==> config.mk <==
export PLATFORM = asap7
export DESIGN_NAME = rsc_encoder_pipe
export DESIGN_NICKNAME = d
export VERILOG_FILES = /design/src/rtl/rsc_encoder_pipe.sv
export SDC_FILE = /design/constraint.sdc
export NUM_CORES = 1
export LEC_CHECK = 0
export BUFFER_PORTS_ARGS = -buffer_cell BUFx4_ASAP7_75t_R
export CORE_UTILIZATION = 25
export CORNER = TC
export CTS_CLUSTER_SIZE = 12
export DETAILED_ROUTE_END_ITERATION = 7
export PLACE_DENSITY_LB_ADDON = 0.05
export SYNTH_ARGS = -nofsm -noshare
export SYNTH_HDL_FRONTEND = slang
export SYNTH_SLANG_ARGS = --single-unit
export TNS_END_PERCENT = 100
==> constraint.sdc <==
# times in ps, capacitances in fF
create_clock -name Clock -period 820 [get_ports Clock]
set_clock_uncertainty 5 [all_clocks]
set_input_delay 41 -clock Clock [delete_from_list [all_inputs] [get_ports Clock]]
set_output_delay 41 -clock Clock [all_outputs]
set_load 0.5 [all_outputs]
==> src/rtl/rsc_encoder_pipe.sv <==
// LTE 8-state RSC constituent encoder (g0 = 1+D^2+D^3, g1 = 1+D+D^3), one bit per cycle.
// Define RSC_TERM_EN to append three trellis-termination tail pairs per block.
module rsc_encoder_pipe #(
  parameter int K_MAX = 6144,
  parameter int CW    = $clog2(K_MAX + 1)
) (
  input  logic          Clock,
  input  logic          nReset,
  input  logic          nClear,
  input  logic          Enable,
  input  logic          in_valid,
  output logic          in_ready,
  input  logic          in_bit,
  input  logic          in_last,
  output logic          out_valid,
  input  logic          out_ready,
  output logic          out_sys,
  output logic          out_par,
  output logic          out_tail,
  output logic          out_last,
  output logic [CW-1:0] blk_len,
  output logic          err_ovf
);

  localparam logic [0:0] ENC  = 1'b0;
`ifdef RSC_TERM_EN
  localparam logic [0:0] TAIL = 1'b1;
`endif

  logic [0:0]    state;
  logic          s1, s2, s3;
  logic [CW-1:0] cnt;
  logic          reg_free;
  logic          accept;
  logic          blk_end;
  logic          f_in, z_in;

  assign reg_free = !out_valid || out_ready;
  assign in_ready = Enable && (state == ENC) && reg_free;
  assign accept   = in_valid && in_ready;
  assign blk_end  = in_last || (cnt == CW'(K_MAX - 1));
  assign f_in     = in_bit ^ s2 ^ s3;
  assign z_in     = f_in ^ s1 ^ s3;

`ifdef RSC_TERM_EN
  logic [1:0] tcnt;
  logic       tail_step;
  logic       out_tail_r;

  assign tail_step = Enable && (state == TAIL) && reg_free;
  assign out_tail  = out_tail_r;
`else
  assign out_tail  = 1'b0;
`endif

  always_ff @(posedge Clock or negedge nReset) begin
    if (!nReset) begin
      state     <= ENC;
      {s1, s2, s3} <= '0;
      cnt       <= '0;
      out_valid <= 1'b0;
      out_sys   <= 1'b0;
      out_par   <= 1'b0;
      out_last  <= 1'b0;
      blk_len   <= '0;
      err_ovf   <= 1'b0;
`ifdef RSC_TERM_EN
      tcnt       <= '0;
      out_tail_r <= 1'b0;
`endif
    end else if (!nClear) begin
      state     <= ENC;
      {s1, s2, s3} <= '0;
      cnt       <= '0;
      out_valid <= 1'b0;
      out_sys   <= 1'b0;
      out_par   <= 1'b0;
      out_last  <= 1'b0;
      blk_len   <= '0;
      err_ovf   <= 1'b0;
`ifdef RSC_TERM_EN
      tcnt       <= '0;
      out_tail_r <= 1'b0;
`endif
    end else if (Enable) begin
      if (accept) begin
        out_valid <= 1'b1;
        out_sys   <= in_bit;
        out_par   <= z_in;
        s1        <= f_in;
        s2        <= s1;
        s3        <= s2;
`ifdef RSC_TERM_EN
        out_tail_r <= 1'b0;
`endif
        if (blk_end) begin
          blk_len <= cnt + 1'b1;
          cnt     <= '0;
          // Hitting K_MAX without in_last closes the block anyway and flags it.
          if (!in_last)
            err_ovf <= 1'b1;
`ifdef RSC_TERM_EN
          state    <= TAIL;
          out_last <= 1'b0;
`else
          out_last <= 1'b1;
          {s1, s2, s3} <= '0;
`endif
        end else begin
          cnt      <= cnt + 1'b1;
          out_last <= 1'b0;
        end
      end
`ifdef RSC_TERM_EN
      else if (tail_step) begin
        // Tail input u = s2^s3 cancels the feedback, so f = 0 shifts in.
        out_valid  <= 1'b1;
        out_sys    <= s2 ^ s3;
        out_par    <= s1 ^ s3;
        out_tail_r <= 1'b1;
        s1         <= 1'b0;
        s2         <= s1;
        s3         <= s2;
        if (tcnt == 2'd2) begin
          tcnt     <= '0;
          out_last <= 1'b1;
          state    <= ENC;
        end else begin
          tcnt     <= tcnt + 2'd1;
          out_last <= 1'b0;
        end
      end
`endif
      else if (out_ready) begin
        out_valid <= 1'b0;
      end
    end
  end

endmodule

# --- Word level (Yosys, flattened, before mapping) ---
# Cells that the tools add are included.
# Widths: inputs -> output; s select.
totals:
  reg_bits: 34
  inputBits: 8
  out_inout_bits: 20
  wordCells: 69
op_classes:
  add_sub_neg: 1
  eq_ne: 6
  n_mux: 39
  n_bitwise: 4
  reduce_logical: 9
ops:
  columns: ["cell", "count"]
  rows:
  - ["$mux 13", 8]
  - ["$mux 1", 31]
  - ["$add 13x1->13 const B", 1]
  - ["$eq 13x13->1 const B", 1]
  - ["$ne 2x1->1 const B", 3]
  - ["$reduce_and 2->1", 2]
  - ["$reduce_and 4->1", 1]
  - ["$xor 1x1->1", 4]
  - ["$ne 3x1->1 const B", 1]
  - ["$reduce_and 3->1", 1]
  - ["$logic_and 1x1->1", 2]
  - ["$logic_or 1x1->1", 2]
  - ["$ne 2x2->1 const B", 1]
  - ["$logic_not 1->1", 1]

# --- Depth between registers and ports, before layout ---
# Gate-level depths: netlist of run 1.
logic_depth:
  depth_word: 7
  depth_mapped: 8
  mapped_depth_nobuf: 5

# --- Least setup slack after synthesis of run 1 ---
# OpenSTA, ideal clock, no wires.
synth_path:
  path_type: "register to register"
  from: "register cnt[0]"
  to: "register blk_len[12]"
  arrival_time_ps: 295.0
  slack_ps: 497.7
  path_stages_with_launch: 9
  n_path_buf: 3
  cell_sequence: "DFFASRHQNx1 OR3x1 BUFx8 OR2x2 BUFx6f OAI21x1 BUFx2 AND3x1 AO32x1"
synth_via:
  elab_chain_cells: 5
  word_cells_on_any_way: 9
  cone_classes: "add/sub: 1; eq/ne: 2; mux: 4; reduce/logical: 2"
synth_rtl:
  columns: ["item", "line_no", "source"]
  rows:
  - ["start: declaration", "32", "logic [CW-1:0] cnt;"]
  - ["start signal: assignment", "110", "cnt <= cnt + 1'b1;"]
  - ["$add 13x1->13", "97", "blk_len <= cnt + 1'b1;"]
  - ["$mux 13", "96", "if (blk_end) begin"]
  - ["$mux 13", "86", "if (accept) begin"]
  - ["$mux 13", "85", "end else if (Enable) begin"]
  - ["$mux 13", "71", "end else if (!nClear) begin"]
  - ["end signal: assignment", "97", null]
  - ["end: declaration", "21", "output logic [CW-1:0] blk_len,"]
# Parallel ways exist; a longest one is shown, timed or not. The select of a mux whose other input is x is not followed.
# A chain may end at the register's enable or synchronous reset.

# --- Final worst setup path of run 1 ---
layout_path:
  from: "register cnt[0]"
  to: "register blk_len[7]"
# The elaborated chain is that of the path after synthesis.

==> results of run 1 <==
[per-stage QoR]
stage	instances	power, mW	setup slack, ps	hold slack [ps]	utilization, %
2_1_floorplan	236	0.03812	497.7	14.84	-
3_3_place_gp	328	0.04226	473.2	54.48	30.22
3_5_place_dp	328	0.04220	466.5	54.62	30.22
4_1_cts	337	0.07595	459.3	7.508	31.02
5_1_grt	337	0.07803	447.0	6.762	31.02
6_report	337	0.07461	463.2	7.660	31.02
[power groups by stage]
| stage | Clock (mW) | Sequential (mW) | Combinational [mW] |
|---|---|---|---|
| after detailed placement | 0 | 0.0302 | 0.0120 |
| final | 0.0336 | 0.0292 | 0.0118 |
| after global routing | 0.0360 | 0.0293 | 0.0127 |
| after floorplan | 0 | 0.0301 | 0.00800 |
| after CTS | 0.0347 | 0.0292 | 0.0121 |
| after global placement | 0 | 0.0302 | 0.0120 |
[cells in the final DEF, fill, tap and decap left out]
cell type    count
AND2x2          13
AND3x1           8
AND4x1           6
AND5x1           4
AO21x1          16
AO221x1          1
AO221x2          1
AO22x1           2
AO32x1           8
AO33x2           1
AOI21x1          2
BUFx10           1
BUFx2            7
BUFx4           26
BUFx8            1
DFFASRHQNx1     34
INVx1           30
NAND2x1          6
NOR2x1           8
NOR3x1           1
OA211x2          3
OA21x2          15
OAI21x1          6
OAI22x1          3
OR2x2            7
OR3x1            3
OR4x1            1
OR5x1            3
OR5x2            1
TIEHIx1         34
TIELOx1          1
XNOR2x2          4
XOR2x2           2
[critical path: stages, from the launching register on]
cell and delay (ps):
DFFASRHQNx1 89, OR3x1 62, OR2x2 47, OAI21x1 50
NAND2x1 44, AO33x2 53
[what timing repair did]
action,in CTS,in global routing
hold buffers,1,0
endpoints found under the hold margin,34,0
endpoints found under the setup margin,0,0
[Yosys cell counts, types with 3 or more instances]
cell	number	area share, %
AND2x2	13	4.0
XNOR2x2	4	2.3
NOR2x1	8	2.5
INVx1	30	4.6
OAI21x1	6	2.5
AO32x1	8	3.3
AND4x1	6	2.2
BUFx2	10	2.6
NAND2x1	6	1.9
OA21x2	15	5.4
OR5x1	3	1.2
OAI22x1	3	1.5
OA211x2	3	1.2
AO21x1	16	4.9
OR3x1	3	0.93
AND3x1	8	2.5
OR2x2	7	2.2
DFFASRHQNx1	34	45
AND5x1	4	1.6
[cell families after synthesis]
logic type	count (synthesis)	synth area share, %
AO/OA/AOI/OAI	58	22.21
XOR/XNOR	6	3.393
buffers and inverters	42	8.329
flip-flops	34	45.45
other	2	0.3085
AND/OR/NAND/NOR	61	20.31
[cell type report]
class	instances	area, sq um
Clock buffer	8	0.8165
Fill cell	559	76.88
Inverter	30	1.312
Multi-Input combinational cell	125	13.02
Sequential cell	34	12.89
Tap cell	78	2.274
Tie cell	35	1.531
Timing Repair Buffer	27	2.726
[state kept, by name (all words and copies together) (netlist names)]
register,cells
blk_len,13
cnt,13
err_ovf,1
out_last,1
out_par,1
out_sys,1
out_valid,1
s1,1
s2,1
s3,1
[final timing paths]
| check | from | endpoint | cells past startpoint |
|---|---|---|---|
| max | cnt[0] | blk_len[7] | 5 |
| min | nReset | blk_len[10] | 2 |
| max reg2reg | cnt[0] | blk_len[7] | 5 |
| min reg2reg | s3 | s3 | 1 |
| max in group asynchronous | nReset | blk_len[2] | 2 |
| min in group Clock | Enable | out_valid | 3 |
[layer usage]
layer | track usage (%) | vias to the layer above
M7 | 0 | -
M6 | 0 | 0
M5 | 1.166 | 0
M4 | 1.497 | 18
M3 | 9.303 | 79
M2 | 12.07 | 1163
M1 | - | 778
==> results.md, run 1 <==
* Inserted Diodes at 0
* Die span in y at 12.65 microns
* DR vias/cell at 6.047
* Path class of the lowest-slack min-delay path: primary input to asynchronous set/reset pin
* TritonCTS clock tree: done
* Net total in the final layout at 266
* GRT Residual Overflow at 0
* Share of the yosys chip area belonging to registers at 45.45%
* Detail Route Antenna Nets at 0
* Switching component of the power at 24.90 uW
* Overall via count from detail_route at 2038
* Routed length per placed instance at 1.890 microns
* Cell internal pwr at 49.68 uW
* Register-to-register path setup slack at 463 ps
* Number of instances in the synthesized netlist at 203
* Share of flip-flops with an asynchronous set or reset at 100.0%
* Achievable clock frequency at 2.803 GHz
* Endpoint type of the worst setup path: flip-flop
* Mean cell area of the mapped netlist at 0.1397 sq um
* Max Buffers Root-to-Sink at 2
* Count of port buffers added during placement at 26
* Initial cell density of the core at 25.44%
* IR Drop Worst-Case VDD at 0.7975 mV
* Clock sinks at 34
* Area of the die at 160.0 sq um
* Crit Path Max Fanout at 11
* Sum Neg Setup Slack at 0 ps
* Data required, critical path at 864 ps
* CTS resizes at 0
* Final max-slew violation count at 0
* Cell Area, Synth at 28.36 sq um
* Area inside the core boundary at 111.5 sq um
* Number of I/O pins at 28
* Tightest slew margin relative to the limit at 69.31%
* Number of warnings issued by yosys at 1
* Die width at 12.65 microns
* Sequential power share at 39.2%
* Placement Rows at 39
* WP data arrival at 401 ps
* M3 WL post-DR at 296 microns
* Pwr/cell area at 2158 nW/um^2
* Worst Max-Slew Pin Slew at 98.22 ps
* Pre-antenna DRT Iters at 3
* Cell area after layout at 34.57 sq um
* GRT Total Usage at 4.902%
* Setup violations, final at 0
* Top routing layer in use: M5
* Routability-driven placement congestion ratio at 0.5236
* Max H-tree Level at 2
* Max-Cap Viols at 0
* Layout cell share with drive strength beyond 1 at 31.66%
* Category of the most critical setup path: flip-flop to flip-flop
* Final hold vios at 0
* Result of the run: completed
* Element type at the critical path start: flip-flop
* Clk network pwr share at 45.0%
* Clock latency on the worst-skew pair at 52 ps
* Net Sw Frac at 33.38%
* Number of library cell types mapped by synthesis at 32
* DRC violation count after routing at 0
* Relative contribution of combinational cells to total power at 15.9%
* Area growth, synth to finish at 21.90%
* Number of buffers added by the clock tree synthesis step at 5
* Clk pin slew, worst setup/hold paths at 34 ps
* Wl on M2 at 296 microns
* DRT Wirelength at 637 microns
* DPL Wire Length at 449.5 microns
* Tcrit/Tclk final at 43.51%
* Number of setup buffers added after CTS at 0
* Synthesized flop and latch total at 34
* Unrepaired setup endpoints after global routing: false
* Total M4 wirelength after detailed routing at 33 microns
* Post-detailed-placement cell area at 33.68 sq um
* Leakage at 25.62 nW
* Maximum number of pins on one net before global-route repair at 35
* Period minus WS final at 356.8 ps
* Prevailing post-synth register cell: DFFASRHQNx1
* Clock tree root buffer cell: BUFx2
* Via count of the first global-routing pass at 1866
* Number of DRC markers in iteration 0 at 24
* Global-route wire length before repair at 995 microns
Power figures use the tool's default switching activity.
==> run 2, diff against run 1 <==
ABC_AREA = 1   (was unset)
clock period = 355 ps   (was 820 ps; I/O delays follow)
==> results.md, run 2 <==
* Most frequent cells after synthesis: 35 x INVx1, 34 x DFFASRHQNx1, 27 x NAND2x1
* WP data arrival at 332 ps (-69 ps)
* Data required, critical path at 388 ps (-476 ps)
* Leakage at 26.21 nW (+2.3%)
* Final-layout fill cell count at 581 (+3.9%)
* Startpoint of the lowest-slack hold path: in_bit
* CTS resizes at 0 (unchanged)
* Prevailing post-synth register cell: DFFASRHQNx1
* Register-to-register path setup slack at 57 ps (-407 ps)
* Result of the run: completed
* Period minus WS final at 298.5 ps (-58.33 ps)
* Area inside the core boundary at 113.7 sq um (+2.0%)
* Element type at the critical path start: flip-flop
* TritonCTS clock tree: done
* Placed insts at 345 (+5.2%)
* Worst r2r dst: blk_len[3]
* Non-filler cells, final at 358 (+6.2%)
* Area growth, synth to finish at 24.69%
* Final hold vios at 0 (unchanged)
* DR vias/cell at 5.349 (-12%)
* Clock sinks at 34 (unchanged)
* GRT Residual Overflow at 0 (unchanged)
* Max-Cap Viols at 0 (unchanged)
* Placement Rows at 39 (unchanged)
* Relative contribution of combinational cells to total power at 22.4% (+6.5 points)
* Most repeated cell in the gate-level netlist after synthesis: INVx1
* Overall via count from detail_route at 1915 (-6.0%)
* Library cell with the largest summed area after synthesis: DFFASRHQNx1
* Path class of the lowest-slack min-delay path: primary input to flip-flop
* Tightest slew margin relative to the limit at 51.96% (-17 points)
* Cell types with the largest area share after synthesis: DFFASRHQNx1 44%, NAND2x2 8.4%, NAND2x1 8.0%
* DRC violation count after routing at 0 (unchanged)
* Share of the yosys chip area belonging to registers at 43.65% (-1.8 points)
* Max H-tree Level at 2 (unchanged)
* Initial cell density of the core at 25.96% (+0.52 points)
* Number of instances in the synthesized netlist at 209 (+3.0%)
* DRT Wirelength at 591 microns (-7.2%)
* Die width at 12.87 microns (+1.7%)
* Top cell type's share of synthesized area at 43.65% (-1.8 points)
* Switching component of the power at 66.37 uW (+170%)
* Clock latency on the worst-skew pair at 55 ps (+3 ps)
* Unrepaired setup endpoints after global routing: false
* Simple-gate portion of the synthesized area at 30.12% (+9.8 points)
* Mean cell area of the mapped netlist at 0.1413 sq um (+1.1%)
* Maximum number of pins on one net before global-route repair at 35 (unchanged)
* Tcrit/Tclk final at 84.07% (+41 points)
* Routability-driven placement congestion ratio at 0.5353 (+2.2%)
* Launching point of the worst reg2reg path: cnt[0]
* Die span in y at 12.87 microns (+1.7%)
* Hold path depth at 3
* Sequential power share at 40.7% (+1.5 points)
* Detail Route Antenna Nets at 0 (unchanged)
* Inserted Diodes at 0 (unchanged)
* Largest regs: blk_len x13, cnt x13
* Clock tree root buffer cell: BUFx4
* Clk network pwr share at 36.9% (-8.1 points)
* Area of the die at 165.6 sq um (+3.5%)
* Setup WS post-layout at 56.54 ps (-406.7 ps)
* IR Drop Worst-Case VDD at 1.476 mV (+85%)
* Cell Area, Synth at 29.52 sq um (+4.1%)
* Layout cell share with drive strength beyond 1 at 28.57% (-3.1 points)
* Setup violations, final at 0 (unchanged)
* DPL Wire Length at 440.3 microns (-2.0%)
* Number of warnings issued by yosys at 1 (unchanged)
* Cell internal pwr at 118.4 uW (+140%)
* Crit Path Max Fanout at 7 (-4)
* Setup slack at placement at 55.91 ps (-410.6 ps)
* Synthesized flop and latch total at 34 (unchanged)
* Net total in the final layout at 288 (+8.3%)
* Routed length per placed instance at 1.651 microns (-13%)
* FF-to-FF path depth at 8 (+3)
* Max Buffers Root-to-Sink at 2 (unchanged)
* Count of port buffers added during placement at 26 (unchanged)
* Via count of the first global-routing pass at 1884 (+0.96%)
* Sum Neg Setup Slack at 0 ps (unchanged)
* Post-synthesis share of cell area spent on xor and xnor gates at 3.802% (+0.41 points)
* Worst Max-Slew Pin Slew at 153.7 ps (+55.52 ps)
* GRT Total Usage at 4.765% (-0.14 points)
* Share of flip-flops with an asynchronous set or reset at 100.0% (unchanged)
* Commonest cells after routing, fill and taps aside: 35 x INVx1, 34 x DFFASRHQNx1, 34 x TIEHIx1, 31 x BUFx4, 27 x NAND2x1
* Number of library cell types mapped by synthesis at 28 (-13%)
* Net Sw Frac at 35.91% (+2.5 points)
* Category of the most critical setup path: flip-flop to flip-flop
* Final max-slew violation count at 0 (unchanged)
* Number of buffers added by the clock tree synthesis step at 5 (unchanged)
* Number of DRC markers in iteration 0 at 10 (-58%)
* Endpoint type of the worst setup path: flip-flop
* Terminating pin of the worst hold path: out_sys
* Number of I/O pins at 28 (unchanged)
* Pwr/cell area at 5021 nW/um^2 (+130%)
* Most common cell after layout, fill and taps aside: INVx1
* Clk pin slew, worst setup/hold paths at 20 ps (-14 ps)
* Main combinational cell family by area after synthesis: simple AND/OR/NAND/NOR gates
* Complex-gate fraction of the synthesized area at 14.47% (-7.7 points)
* Adder and majority cell fraction of the synthesized area at 0% (unchanged)
* Achievable clock frequency at 3.351 GHz (+20%)
* Global-route wire length before repair at 962 microns (-3.3%)
* Final total power at 184.8 uW (+150%)
* Pre-antenna DRT Iters at 2 (-1)
-- run 2: changes by cell type after synthesis, moves of 7 or more --
cell / delta
BUFx2: -8
OA21x2: -12
NOR2x1: +18
AND2x2: -7
OR2x2: -7
NAND2x1: +21
AO32x1: -8
NAND2x2: +17
OAI22x1: +7
-- run 2: cells by family (layout without fill, tap and decap cells) --
kind of cell	count (synthesis)	in the layout
other cells	2	35
flops	34	34
simple gates	87	87
xor+xnor	7	7
buf+inv	42	80
compound gates	37	37
-- run 2: layout make-up --
type / instances / area [sq um] / area share (%)
Tap cell: 78 / 2.274 / 6.178
Timing Repair Buffer: 36 / 3.499 / 9.505
Inverter: 37 / 1.677 / 4.554
Multi-Input combinational cell: 131 / 14.29 / 38.81
Clock buffer: 7 / 0.6561 / 1.782
Sequential cell: 34 / 12.89 / 35.01
Tie cell: 35 / 1.531 / 4.158
-- run 2: metrics by stage --
stage	hold slack, ps	util, %	cell area [sq um]
2_1_floorplan	-8.413	-	30.97
3_3_place_gp	34.17	31.41	35.72
4_1_cts	2.652	32.37	36.81
6_report	4.306	32.37	36.81
3_5_place_dp	34.89	31.41	35.72
5_1_grt	2.003	32.37	36.81
-- run 2: how the worst max path moves through the flow --
stage,from,end,slack [ps],cells after the start
after floorplan,cnt[0],blk_len[0],80,7
after global placement,cnt[0],blk_len[3],59,8
after detailed placement,cnt[0],blk_len[3],56,8
after CTS,cnt[0],blk_len[5],54,8
after global routing,cnt[0],blk_len[5],43,8
final,cnt[0],blk_len[3],57,8
-- run 2: worst max-delay path, stage by stage (launching register included) --
cell         delay, ps
DFFASRHQNx1         79
NOR2x2              31
AND2x2              29
NAND2x1             16
OAI21x1             23
AOI21x1             36
BUFx6f              32
NAND2x1             15
NAND2x2             12
-- run 2: layer usage --
metal	vias to the layer above	wire length, microns	global-route usage (%)
M1	748	-	-
M7	-	0	0
M4	19	26	1.861
M5	0	19	1.722
M2	1103	266	10.75
M6	0	0	0
M3	45	278	9.086
-- run 2: what timing repair did --
action	4_1_cts	5_1_grt
hold buffers	6	0
endpoints found under the hold margin	38	0
setup buffers	0	0
-- run 2: power groups by stage --
| stage | Combinational [mW] | Sequential, mW | Clock [mW] |
|---|---|---|---|
| final | 0.0413 | 0.0752 | 0.0682 |
| after global routing | 0.0445 | 0.0756 | 0.0747 |
| after CTS | 0.0421 | 0.0753 | 0.0708 |
| after detailed placement | 0.0409 | 0.0774 | 0 |
| after global placement | 0.0409 | 0.0773 | 0 |
| after floorplan | 0.0293 | 0.0768 | 0 |
==> run 3, diff against run 2 <==
clock period = 240 ps   (was 355 ps; I/O delays follow)
==> results.md, run 3 (synthesized netlist as in run 2, its figures left out) <==
* Result of the run: complete, but fails checks
* Failing checks: negative setup slack
* Routed length per placed instance at 1.552 microns (-6.0%)
* Clock sinks at 34 (unchanged)
* Crit Path Max Fanout at 5 (-2)
* CP Depth at 8 (unchanged)
* Max-Cap Viols at 0 (unchanged)
* Area growth, synth to finish at 40.10%
* Commonest cells after routing, fill and taps aside: 35 x INVx1, 34 x DFFASRHQNx1, 34 x TIEHIx1, 31 x BUFx4, 27 x BUFx3
* Cell type group with the largest total delay on the critical path: simple AND/OR/NAND/NOR gates
* Detail Route Antenna Nets at 0 (unchanged)
* FF-to-FF path depth at 8 (unchanged)
* Net total in the final layout at 324 (+13%)
* Setup violations, final at 21 (+21)
* GRT Total Usage at 4.998% (+0.23 points)
* Tightest slew margin relative to the limit at 50.51% (-1.4 points)
* Die span in y at 12.87 microns (unchanged)
* Worst r2r dst: blk_len[9]
* Path class of the lowest-slack min-delay path: primary input to flip-flop
* Sum of buffers and inverters on the critical path at 1 (unchanged)
* IR Drop Worst-Case VDD at 3.008 mV (+100%)
* GRT Residual Overflow at 0 (unchanged)
* Pwr/cell area at 7868 nW/um^2 (+57%)
* Clock latency on the worst-skew pair at 56 ps (about the same)
* Cell internal pwr at 219.5 uW (+85%)
* Maximum number of pins on one net before global-route repair at 35 (unchanged)
* Sum Neg Setup Slack at -164.9 ps (-164.9 ps)
* Net Sw Frac at 32.54% (-3.4 points)
* Final total power at 325.4 uW (+76%)
* Overall via count from detail_route at 2011 (+5.0%)
* Leakage at 34.68 nW (+32%)
* Final max-slew violation count at 0 (unchanged)
* TritonCTS clock tree: done
* Area inside the core boundary at 113.7 sq um (unchanged)
* Initial cell density of the core at 25.96% (unchanged)
* Sequential power share at 33.6% (-7.1 points)
* Critical path cell sequence: NOR2x2 > AND2x2 > NAND2x1 > OAI21x1 > AOI21x1 > BUFx6f > NAND2x2 > NAND2x2
* Worst Max-Slew Pin Slew at 158.4 ps (+4.631 ps)
* Largest regs: blk_len x13, cnt x13
* DRT Wirelength at 613 microns (+3.7%)
* Routability-driven placement congestion ratio at 0.5139 (-4.0%)
* Endpoint type of the worst setup path: flip-flop
* Max stage delay cell, worst path: DFFASRHQNx1
* Most common cell after layout, fill and taps aside: INVx1
* M3 WL post-DR at 294 microns (+5.8%)
* Max H-tree Level at 2 (unchanged)
* Data required, critical path at 274 ps (-114 ps)
* Worst setup path end: blk_len[9]
* Unrepaired setup endpoints after global routing: true
* Die width at 12.87 microns (unchanged)
* Pre-antenna DRT Iters at 3 (+1)
* DR vias/cell at 5.091 (-4.8%)
* DPL Wire Length at 471.1 microns (+7.0%)
* Period minus WS final at 253.6 ps (-44.85 ps)
* Placed insts at 375 (+8.7%)
* Longest individual stage delay on the worst path at 70 ps (-9 ps)
* Most used cell, CP: NAND2x2
* Count of port buffers added during placement at 26 (unchanged)
* Tcrit/Tclk final at 105.7% (+22 points)
* Number of I/O pins at 28 (unchanged)
* Number of buffers added by the clock tree synthesis step at 5 (unchanged)
* Relative contribution of combinational cells to total power at 24.1% (+1.7 points)
* Setup slack at placement at -16.78 ps (-72.68 ps)
* Clk network pwr share at 42.4% (+5.5 points)
* DRC violation count after routing at 0 (unchanged)
* Launching point of the worst reg2reg path: cnt[0]
* Switching component of the power at 105.9 uW (+60%)
* Achievable clock frequency at 3.943 GHz (+18%)
* Final hold vios at 0 (unchanged)
* Area of the die at 165.6 sq um (unchanged)
* Clock tree root buffer cell: BUFx4
* Element type at the critical path start: flip-flop
* Wl on M2 at 273 microns (+2.6%)
* Max Buffers Root-to-Sink at 2 (unchanged)
* Total M4 wirelength after detailed routing at 30 microns (+15%)
* Global-route wire length before repair at 1.007 mm (+4.7%)
* Register-to-register path setup slack at -14 ps (-70 ps)
* Clk pin slew, worst setup/hold paths at 22 ps (+2 ps)
* Inserted Diodes at 0 (unchanged)
* Category of the most critical setup path: flip-flop to flip-flop
* Via count of the first global-routing pass at 1993 (+5.8%)
* Setup WS post-layout at -13.61 ps (-70.15 ps)
* Non-filler cells, final at 395 (+10%)
* Number of DRC markers in iteration 0 at 35 (+25)
* Placement Rows at 39 (unchanged)
* Layout cell share with drive strength beyond 1 at 40.06% (+11 points)
* Critical path startpoint: cnt[0]
* WP data arrival at 288 ps (-44 ps)
run 3: worst min path at each step:
stage / cells after the start / slack, ps / from / to
floorplan: 0 / -14 / nReset / blk_len[0]
global placement: 1 / 29 / nReset / blk_len[1]
detailed placement: 1 / 29 / nReset / blk_len[1]
CTS: 4 / 2 / in_last / err_ovf
global route: 4 / 0.8 / in_last / err_ovf
finish: 4 / 3 / in_last / err_ovf
run 3: final cells by class:
class | count | area, sq um
clock buffers | 8 | 1.035
fillers | 616 | 72.36
inverters | 37 | 1.677
multi-input cells | 131 | 14.83
flip-flops and latches | 34 | 12.89
well taps | 78 | 2.274
tie cells | 35 | 1.531
repair buffers | 72 | 7.130
run 3: per-layer routing:
metal  share of wire (%)  vias up  global-route usage, %
M4                   4.9       21                  2.006
M2                    45     1106                  11.36
M1                     -      821                      -
M6                     0        0                      0
M3                    48       63                  9.529
M7                     0        -                      0
M5                   2.4        0                  1.647
run 3: timing repair:
| action | CTS | global route |
|---|---|---|
| resized for setup | 7 | 1 |
| setup buffers | 1 | 2 |
| pin swaps | 14 | 5 |
| hold buffers | 9 | 0 |
| setup endpoints to repair | 27 | 29 |
| hold endpoints to repair | 37 | 0 |
| cloned | 0 | 0 |
run 3: worst reg2reg max path, stage delays in order, from the launching register on:
cell         delay, ps
DFFASRHQNx1         70
NOR2x2              24
AND2x2              27
NAND2x1             14
OAI21x1             17
AOI21x1             26
BUFx6f              31
NAND2x2             14
NAND2x2             10
run 3: stage by stage:
step                instance area (sq um)  hold slack [ps]  utilization, %
floorplan                           31.14           -14.16               -
global placement                    38.99            28.54           34.28
detailed placement                  38.99            28.78           34.28
CTS                                 41.13            1.650           36.17
global route                        41.36           0.8309           36.37
finish                              41.36            3.421           36.37
run 3: power groups by stage:
stage | Combinational, mW | Sequential, mW | Clock, mW
floorplan | 0.0442 | 0.114 | 0
global placement | 0.0749 | 0.113 | 0
detailed placement | 0.0748 | 0.112 | 0
CTS | 0.0784 | 0.109 | 0.144
global route | 0.0832 | 0.110 | 0.149
finish | 0.0783 | 0.109 | 0.138
